==> src/rtl/led_pwm_pkg.sv <==
// led_pwm_pkg: shared constants, types and
// the duty compare used by every LED channel.
package led_pwm_pkg;

  localparam int PWM_BITS       = 8;
  localparam int NUM_CH_DEFAULT = 8;
  localparam int ADDR_BITS      = 3;

  typedef logic [PWM_BITS-1:0] duty_t;

  localparam duty_t DUTY_OFF  = 8'd0;
  localparam duty_t DUTY_FULL = 8'd255;

  typedef enum logic {
    ST_IDLE = 1'b0,
    ST_ACK  = 1'b1
  } wr_state_e;

  typedef struct packed {
    logic [ADDR_BITS-1:0] addr;
    duty_t                data;
  } duty_wr_t;

  // Full scale is forced on: cnt < 255 alone
  // would drop the last slot of the period.
  function automatic logic pwm_on(
    input duty_t cnt,
    input duty_t duty
  );
    logic on;
    on = 1'b0;
    unique case (1'b1)
      (duty == DUTY_OFF):  on = 1'b0;
      (duty == DUTY_FULL): on = 1'b1;
      default:             on = (cnt < duty);
    endcase
    return on;
  endfunction

endpackage

==> src/rtl/led_pwm_driver_if.sv <==
// led_pwm_driver_if: duty-write handshake
// between the LED register host and the driver.
interface led_pwm_driver_if;
  import led_pwm_pkg::*;

  logic                 wr_en;
  logic [ADDR_BITS-1:0] wr_addr;
  duty_t                wr_data;
  logic                 wr_ack;

  modport master (
    output wr_en,
    output wr_addr,
    output wr_data,
    input  wr_ack
  );

  modport slave (
    input  wr_en,
    input  wr_addr,
    input  wr_data,
    output wr_ack
  );

endinterface

==> src/rtl/pwm_channel.sv <==
// pwm_channel: one LED lane with pending and
// active duty plus the registered output gate.
module pwm_channel
  import led_pwm_pkg::*;
(
  input  logic  clk,
  input  logic  rst_n,
  input  logic  wr_en,
  input  duty_t wr_data,
  input  logic  load,
  input  duty_t cnt,
  input  logic  led_in,
  output logic  led_out
);

  duty_t pend_q, pend_d;
  duty_t act_q, act_d;
  logic  led_q, led_d;

  // act takes pend_q, so a write landing on
  // the wrap edge only shows up next period.
  always_comb begin
    pend_d = pend_q;
    act_d  = act_q;
    if (load) begin
      act_d = pend_q;
    end
    if (wr_en) begin
      pend_d = wr_data;
    end
    led_d = led_in & pwm_on(cnt, act_q);
  end

  always_ff @(posedge clk or negedge rst_n) begin
    if (!rst_n) begin
      pend_q <= DUTY_OFF;
      act_q  <= DUTY_OFF;
      led_q  <= 1'b0;
    end else begin
      pend_q <= pend_d;
      act_q  <= act_d;
      led_q  <= led_d;
    end
  end

  assign led_out = led_q;

endmodule

==> src/rtl/led_pwm_driver.sv <==
// led_pwm_driver: prescaled 8-bit PWM for a
// bank of LEDs with period-aligned duty updates.
module led_pwm_driver
  import led_pwm_pkg::*;
#(
  parameter int PRESCALE = 24,
  parameter int NUM_CH   = NUM_CH_DEFAULT
) (
  input  logic              clk,
  input  logic              rst_n,
  input  logic [NUM_CH-1:0] led_in,
  led_pwm_driver_if.slave   bus,
  output logic              period_start,
  output logic [NUM_CH-1:0] led_out
);

  localparam int PW =
    (PRESCALE > 1) ? $clog2(PRESCALE) : 1;
  localparam logic [PW-1:0] PRE_MAX =
    PW'(PRESCALE - 1);
  localparam duty_t CNT_MAX = '1;

  logic [PW-1:0] pre_q, pre_d;
  duty_t         cnt_q, cnt_d;
  logic          ps_q, ps_d;
  wr_state_e     st_q, st_d;
  logic          ack_q, ack_d;

  logic              tick;
  logic              wrap;
  logic              accept;
  duty_wr_t          req;
  logic [NUM_CH-1:0] ch_we;

  assign req  = '{addr: bus.wr_addr,
                  data: bus.wr_data};
  assign tick = (pre_q == PRE_MAX);
  assign wrap = tick && (cnt_q == CNT_MAX);

  always_comb begin
    pre_d = tick ? '0 : pre_q + PW'(1);
    cnt_d = tick ? cnt_q + duty_t'(1) : cnt_q;
    ps_d  = wrap;
  end

  // ACK burns one cycle, capping accepts at
  // one write every two cycles.
  always_comb begin
    st_d   = st_q;
    ack_d  = 1'b0;
    accept = 1'b0;
    unique case (st_q)
      ST_IDLE: begin
        if (bus.wr_en) begin
          accept = 1'b1;
          ack_d  = 1'b1;
          st_d   = ST_ACK;
        end
      end
      ST_ACK: begin
        st_d = ST_IDLE;
      end
    endcase
  end

  always_ff @(posedge clk or negedge rst_n) begin
    if (!rst_n) begin
      pre_q <= '0;
      cnt_q <= '0;
      ps_q  <= 1'b0;
      st_q  <= ST_IDLE;
      ack_q <= 1'b0;
    end else begin
      pre_q <= pre_d;
      cnt_q <= cnt_d;
      ps_q  <= ps_d;
      st_q  <= st_d;
      ack_q <= ack_d;
    end
  end

  for (genvar g = 0; g < NUM_CH; g++) begin : g_ch
    assign ch_we[g] =
      accept && (int'(req.addr) == g);

    pwm_channel u_ch (
      .clk     (clk),
      .rst_n   (rst_n),
      .wr_en   (ch_we[g]),
      .wr_data (req.data),
      .load    (wrap),
      .cnt     (cnt_q),
      .led_in  (led_in[g]),
      .led_out (led_out[g])
    );
  end

  assign bus.wr_ack   = ack_q;
  assign period_start = ps_q;

endmodule

==> src/flat_wrapper.sv <==
// flat-port wrapper written by rule: the top's interface ports become plain ports
module led_pwm_driver_flat import led_pwm_pkg::*;
#(
  parameter int PRESCALE = 24,
  parameter int NUM_CH   = NUM_CH_DEFAULT
)
  (clk, rst_n, led_in, period_start, led_out, bus_wr_en, bus_wr_addr, bus_wr_data, bus_wr_ack);
  led_pwm_driver_if bus_i ();
  input  logic clk;
  input  logic rst_n;
  input  logic [NUM_CH-1:0] led_in;
  output logic period_start;
  output logic [NUM_CH-1:0] led_out;
  input wire logic [$bits(bus_i.wr_en)-1:0] bus_wr_en;
  input wire logic [$bits(bus_i.wr_addr)-1:0] bus_wr_addr;
  input wire logic [$bits(bus_i.wr_data)-1:0] bus_wr_data;
  output wire logic [$bits(bus_i.wr_ack)-1:0] bus_wr_ack;
  assign bus_i.wr_en = bus_wr_en;
  assign bus_i.wr_addr = bus_wr_addr;
  assign bus_i.wr_data = bus_wr_data;
  assign bus_wr_ack = bus_i.wr_ack;
  led_pwm_driver #(.PRESCALE(PRESCALE), .NUM_CH(NUM_CH)) u_core (.clk(clk), .rst_n(rst_n), .led_in(led_in), .bus(bus_i), .period_start(period_start), .led_out(led_out));
endmodule
==> config.mk <==
export PLATFORM = ihp-sg13g2
export DESIGN_NAME = led_pwm_driver_flat
export DESIGN_NICKNAME = d
export VERILOG_FILES = /design/src/rtl/led_pwm_pkg.sv /design/src/rtl/led_pwm_driver_if.sv /design/src/rtl/pwm_channel.sv /design/src/rtl/led_pwm_driver.sv /design/src/flat_wrapper.sv
export SDC_FILE = /design/constraint.sdc
export NUM_CORES = 1
export LEC_CHECK = 0
export BUFFER_PORTS_ARGS = -buffer_cell sg13g2_buf_4
export CORE_UTILIZATION = 45
export CTS_BUF_LIST = sg13g2_buf_8
export DETAILED_ROUTE_END_ITERATION = 16
export HOLD_SLACK_MARGIN = 0.02
export SLEW_MARGIN = 10
export SYNTH_ARGS = -nofsm -noshare
export SYNTH_HDL_FRONTEND = slang
export SYNTH_SLANG_ARGS = --single-unit
==> constraint.sdc <==
create_clock -name clk -period 1.9 [get_ports clk]
set_input_delay 0.19 -clock clk [delete_from_list [all_inputs] [get_ports clk]]
set_output_delay 0.19 -clock clk [all_outputs]
set_load 0.01 [all_outputs]
==> results of run 1 <==
[worst max path at each step]
stage,startpoint,endpoint,slack (ps),cells after the start
after global routing,u_core.pre_q[0]$_DFF_PN0_,u_core.g_ch[6].u_ch.act_q[4]$_DFFE_PN0P_,10,8
final,u_core.pre_q[0]$_DFF_PN0_,u_core.g_ch[1].u_ch.act_q[1]$_DFFE_PN0P_,100,8
after global placement,u_core.pre_q[0]$_DFF_PN0_,u_core.g_ch[1].u_ch.act_q[7]$_DFFE_PN0P_,200,8
after CTS,u_core.pre_q[0]$_DFF_PN0_,u_core.g_ch[1].u_ch.act_q[1]$_DFFE_PN0P_,90,8
after detailed placement,u_core.pre_q[0]$_DFF_PN0_,u_core.g_ch[1].u_ch.act_q[1]$_DFFE_PN0P_,100,8
after floorplan,u_core.pre_q[0]$_DFF_PN0_,u_core.g_ch[5].u_ch.act_q[4]$_DFFE_PN0P_,380,10
[worst reg2reg max path, stage delays in order, from the launching register on]
cell and delay (ps):
dfrbpq_1 210, nand3_1 150, nor3_2 170, and4_2 240
and4_2 230, nand3_1 200, buf_4 170, buf_1 160
mux2_1 170
[metrics by stage]
| stage | cells | hold WS, ps | setup WS, ps | cell area, um2 | utilization (%) |
|---|---|---|---|---|---|
| detailed placement | 642 | 284 | 102 | 13200 | 46.9 |
| global route | 702 | 49.4 | 11.4 | 14400 | 51.3 |
| finish | 702 | 50.6 | 102 | 14400 | 51.3 |
| global placement | 642 | 270 | 198 | 13200 | 46.9 |
| CTS | 700 | 32.2 | 88.2 | 14400 | 51.2 |
| floorplan | 601 | 259 | 379 | 12900 | - |
[layout by cell type, fill, tap and decap left out, drive strengths merged]
| cell type | Yosys | routed |
|---|---|---|
| nor3 | 15 | 15 |
| buf | 47 | 138 |
| and4 | 3 | 3 |
| a22oi | 10 | 10 |
| nor4 | 11 | 11 |
| nor2b | 21 | 21 |
| nand2 | 25 | 25 |
| a21o | 5 | 5 |
| xnor2 | 10 | 10 |
| dlygate4sd3 | 0 | 1 |
| or2 | 4 | 4 |
| mux2 | 128 | 128 |
| nor2 | 26 | 26 |
| nand2b | 32 | 32 |
| and2 | 3 | 3 |
| dfrbpq | 151 | 151 |
| inv | 15 | 24 |
| nand4 | 11 | 11 |
| a221oi | 10 | 10 |
| nand3b | 3 | 3 |
| xor2 | 2 | 2 |
| a21oi | 21 | 21 |
| nand3 | 14 | 14 |
| o21ai | 34 | 34 |
[state kept, by name, indices dropped and copies added (netlist names)]
name / count
u_core.g_ch.u_ch.act_q: 64
u_core.bus.wr_ack: 1
u_core.period_start: 1
u_core.pre_q: 5
u_core.g_ch.u_ch.pend_q: 64
u_core.g_ch.u_ch.led_out: 8
u_core.cnt_q: 8
[area by class of cell]
type / count / area [um2] / share of cell area (%)
Sequential cell: 151 / 7400 / 51.3
Multi-Input combinational cell: 388 / 4820 / 33.5
Inverter: 15 / 81.6 / 0.567
Clock buffer: 49 / 1160 / 8.02
Clock inverter: 9 / 49.0 / 0.340
Timing Repair Buffer: 90 / 904 / 6.27
[cells by family after synthesis]
logic type / Yosys count
multiplexers: 128
XOR/XNOR: 12
flip-flops: 151
AND/OR/NAND/NOR: 168
buffers and inverters: 62
AO/OA/AOI/OAI: 80
[routing by layer]
layer / vias to the layer above / share of wire, % / GRT usage (%) / wire (um)
Metal1: 2435 / - / - / -
Metal2: 2284 / 52 / 19.3 / 12200
Metal3: 121 / 45 / 12.2 / 10300
Metal4: 2 / 3.0 / 0 / 685
Metal5: - / 0.0086 / 0 / 2
[power groups by stage]
stage                     sequential [W]  combinational [W]  clock, W
after floorplan                  0.00482           0.000192         0
after global placement           0.00485           0.000303         0
after detailed placement         0.00486           0.000309         0
after CTS                        0.00483           0.000313   0.00288
after global routing             0.00485           0.000343   0.00303
final                            0.00483           0.000311   0.00287
[what timing repair did]
action                                 4_1_cts  5_1_grt
hold buffers                                 0        1
setup buffers                                0        1
gates resized for setup                      0        1
endpoints found under the hold margin        0        1
setup endpoints to repair                    0       12
==> impl_metrics.tcl, run 1 <==
set metrics [dict create \
    drt_iter0_markers 256 \
    avgRoutedWirePerCell_um 33.0 \
    swShare_pct 15.0 \
    grt_max_degree 17 \
    drive_gt1_share_pct 12.7 \
    r2r_slack_ps 100 \
    slew-limit-headroom_pct 81.5 \
    antenna_cells 0 \
    end_kind "flip-flop" \
    drt_wl_total_mm 23.2 \
    status "finished, violations left" \
    hold_path.class "input port to flip-flop" \
    ant_nets 0 \
    grt_pass1_wl_mm 36.0 \
    vias 4842 \
    p_int_w 0.00680 \
    die_area_um2 41800 \
    drtPass1Iterations 4 \
    pwr-share-seq_pct 60.3 \
    clock_latency_ps 320 \
    worst_pin_slew_ps 465 \
    cp.required_ps 2090 \
    r2r_cells 8 \
    grt_usage_pct 7.70 \
    hold_depth 3 \
    drv_cap 0 \
    drv_fanout 1 \
    irDropWorstVdd_v 0.00975 \
    clkSlewWorstSetupHoldPaths_ps 20 \
    arrival_ps 1990 \
    syn_to_final_growth_pct 11.5 \
    cts_root_buffer "buf_8" \
    synth_fp_nets 623 \
    die_h_um 204 \
    start_util_pct 46.0 \
    clkSinkCount 151 \
    path_cells "nand3_1, nor3_2, and4_2, and4_2, nand3_1, buf_4, buf_1, mux2_1" \
    port_buffers 31 \
    ys_ff_latch 151 \
    core-area_um2 28100 \
    fin_total_pwr_w 0.00801 \
    yosys_warnings 1 \
    startpoint_type "flip-flop" \
    synth_top_area_cell "dfrbpq_1" \
    drc 0 \
    synth_comb_area_leader "multiplexers" \
    p_leak_nw 957 \
    p_per_area_nw_per_um2 556 \
    synth-main-ff-cell "dfrbpq_1" \
    synth.most_common_cell "dfrbpq_1" \
    synthSimpleGateAreaFrac_pct 11.7 \
    synth_mux_area_share_pct 18.0 \
    min_period_over_period_pct 94.6 \
    ios 32 \
    finalHoldViolCount 0 \
    synth_xor_area_share_pct 1.35 \
    synthTopCellsByCount "dfrbpq_1, mux2_1, buf_1" \
    tapcell.inserted 0 \
    ctsHtreeMaxLevel 5 \
    rsz0062_at_grt "no" \
    ys_types 29 \
    period_minus_slack_ps 1800 \
    antenna_found_initial 0 \
    fmax_mhz 556 \
    reg2reg_from "u_core.pre_q[0]$_DFF_PN0_" \
    power_switching_w 0.00120 \
    die_w_um 204 \
    final-setup-viol-count 0 \
    max_stage_delay_ps 240 \
    synth_cells 601 \
    yosysTopAreaCellShare_pct 57.2 \
    dp_hpwl_mm 16.5 \
    violations "max-fanout violations" \
    critPathBufInv 2 \
    grt_overflow 0 \
    placementRows 44 \
    syn_area_per_cell_um2 21.5 \
    finalSetupTns_ps 0 \
    first_global_vias 4944 \
    finClkSkew_ps 18.5 \
    crit_slowest_cell "and4_2" \
    slew_viol_final 0 \
    cts_buffers 49 \
    place_congestion 0.469 \
    min_to "u_core.g_ch[4].u_ch.led_out$_DFF_PN0_" \
    synthTopCellsByArea "dfrbpq_1, mux2_1, o21ai_1, nand2b_1, buf_16" \
    ys_seq_area_share_pct 57.2 \
    synth_area_um2 12900 \
    worstPathMaxFanout 8 \
    cts_tree "done" \
    cts.path.max_buffers 3 \
    hp-start "led_in[4]" \
    vias_per_cell 6.90 \
    clkPwrFrac_pct 35.8 \
    path_class "flip-flop to flip-flop" \
    path_delay_family "simple AND/OR/NAND/NOR gates" \
    n_fill_cell 1491 \
    nets 717 \
    synth_compound_area_share_pct 6.31 \
    r2r-end "u_core.g_ch[1].u_ch.act_q[1]$_DFFE_PN0P_" \
    combPwrFrac_pct 3.9 \
]
No activity file was read; power rests on OpenSTA's default activity.
==> run 2, diff against run 1 <==
Settings changed: CORE_MARGIN set to 25, TNS_END_PERCENT set to 5.
==> impl_metrics.tcl, run 2 (synthesis results as in run 1) <==
set metrics [dict create \
    drive_gt1_share_pct 12.8 \
    finClkSkew_ps 10.4 \
    cp.required_ps 2080 \
    cts_root_buffer "buf_8" \
    finalSetupTns_ps 0 \
    grt_overflow 0 \
    slew_viol_final 0 \
    final-setup-viol-count 0 \
    drt_wl_total_mm 23.8 \
    design_area_um2 14400 \
    highest_layer "Metal4" \
    placementRows 44 \
    hold_path.class "input port to flip-flop" \
    fmax_mhz 552 \
    drv_fanout 1 \
    grt_usage_pct 6.72 \
    grt_pass1_wl_mm 36.4 \
    status "finished, violations left" \
    period_minus_slack_ps 1810 \
    irDropWorstVdd_v 0.00916 \
    drv_cap 0 \
    grt_max_degree 17 \
    p_per_area_nw_per_um2 557 \
    drc 0 \
    dp_hpwl_mm 16.8 \
    die_h_um 219 \
    rsz0062_at_grt "no" \
    cts_hold_buf 0 \
    slew-limit-headroom_pct 82.4 \
    p_leak_nw 954 \
    clock_latency_ps 300 \
    vias 4874 \
    route.metal4.wl_mm 1.06 \
    arrival_ps 2000 \
    n_fill_cell 1505 \
    holdWs_ps 42.2 \
    core-area_um2 28100 \
    cts.path.max_buffers 3 \
    final_common_cell "dfrbpq_1" \
    layout_common_cells "dfrbpq_1, mux2_1, buf_1" \
    violations "max-fanout violations" \
    drtPass1Iterations 4 \
    first_global_vias 5135 \
    dpl_cell_area_um2 13200 \
    tapcell.inserted 0 \
    worst_pin_slew_ps 440 \
    start_util_pct 46.0 \
    ios 32 \
    startpoint_type "flip-flop" \
    wl_metal2_mm 12.0 \
    place_congestion 0.483 \
    avgRoutedWirePerCell_um 33.8 \
    die_area_um2 48200 \
    ant_nets 0 \
    antenna_cells 0 \
    drt_iter0_markers 308 \
    largestRegisters "u_core.g_ch.u_ch.act_q (64), u_core.g_ch.u_ch.pend_q (64)" \
    nets 719 \
    end_kind "flip-flop" \
    clkSlewWorstSetupHoldPaths_ps 30 \
    worstPathMaxFanout 8 \
    max_stage_delay_ps 250 \
    finalHoldViolCount 0 \
    die_w_um 219 \
    cts_buffers 49 \
    vias_per_cell 6.92 \
    ctsHtreeMaxLevel 5 \
    cts_tree "done" \
    path_class "flip-flop to flip-flop" \
    wl_metal3_mm 10.7 \
    syn_to_final_growth_pct 11.6 \
    crit_slowest_cell "and4_2" \
    path_cells "nand3_1, nor3_2, and4_2, and4_2, nand3_1, buf_4, buf_1, mux2_1" \
    min_period_over_period_pct 95.4 \
    port_buffers 31 \
    r2r_slack_ps 90 \
    antenna_found_initial 0 \
    clkSinkCount 151 \
]
[run 2: cell types whose count changed in the layout (fill, tap and decap cells not counted), sizes merged]
cell | previous run | this run
buf | 138 | 141
dlygate4sd3 | 1 | 0
[run 2: repair_timing]
item / 4_1_cts / 5_1_grt
hold endpoints to repair: 0 / 0
gates resized for setup: 0 / 2
setup endpoints to repair: 0 / 9
setup buffers: 0 / 0
[run 2: metal layers]
metal | vias up | GRT usage (%)
Metal1 | 2435 | -
Metal2 | 2292 | 16.1
Metal3 | 147 | 11.1
Metal4 | 0 | 0.219
Metal5 | - | 0
[run 2: power by group]
| group | internal, W | total [W] | switching (W) |
|---|---|---|---|
| registers | 0.00472 | 0.00483 | 0.000110 |
| logic | 0.000188 | 0.000312 | 0.000124 |
| clock network | 0.00190 | 0.00289 | 0.000992 |
| total | 0.00681 | 0.00803 | 0.00123 |
[run 2: worst paths after layout]
path,startpoint,end,depth (start not counted)
worst max-delay path,u_core.pre_q[0]$_DFF_PN0_,u_core.g_ch[6].u_ch.act_q[7]$_DFFE_PN0P_,8
worst min-delay path,led_in[4],u_core.g_ch[4].u_ch.led_out$_DFF_PN0_,3
worst max register to register,u_core.pre_q[0]$_DFF_PN0_,u_core.g_ch[6].u_ch.act_q[7]$_DFFE_PN0P_,8
worst min register to register,u_core.pre_q[2]$_DFF_PN0_,u_core.pre_q[2]$_DFF_PN0_,1
max in group asynchronous,rst_n,u_core.g_ch[5].u_ch.pend_q[2]$_DFFE_PN0P_,4
min in group asynchronous,rst_n,u_core.g_ch[4].u_ch.pend_q[3]$_DFFE_PN0P_,1
[run 2: final cells by class]
cell class,instances,area (um2),area share [%]
inverters,15,81.6,0.566
repair buffers,92,916,6.35
multi-input cells,388,4820,33.4
clock buffers,49,1160,8.01
clock inverters,9,49.0,0.340
flip-flops and latches,151,7400,51.3
[run 2: stage by stage]
step	setup slack, ps	std cells	util, %	total power [W]
after floorplan	379	601	-	0.00501
after global placement	183	646	47.0	0.00516
after detailed placement	106	646	47.0	0.00517
after CTS	99.6	704	51.3	0.00805
after global routing	3.85	704	51.3	0.00825
final	86.8	704	51.3	0.00803
[run 2: worst max-delay path: cells and delay by family (launching register included)]
kind | cells | cell delay (ps)
buf+inv | 2 | 360
flops | 1 | 220
mux | 1 | 170
simple gates | 5 | 940
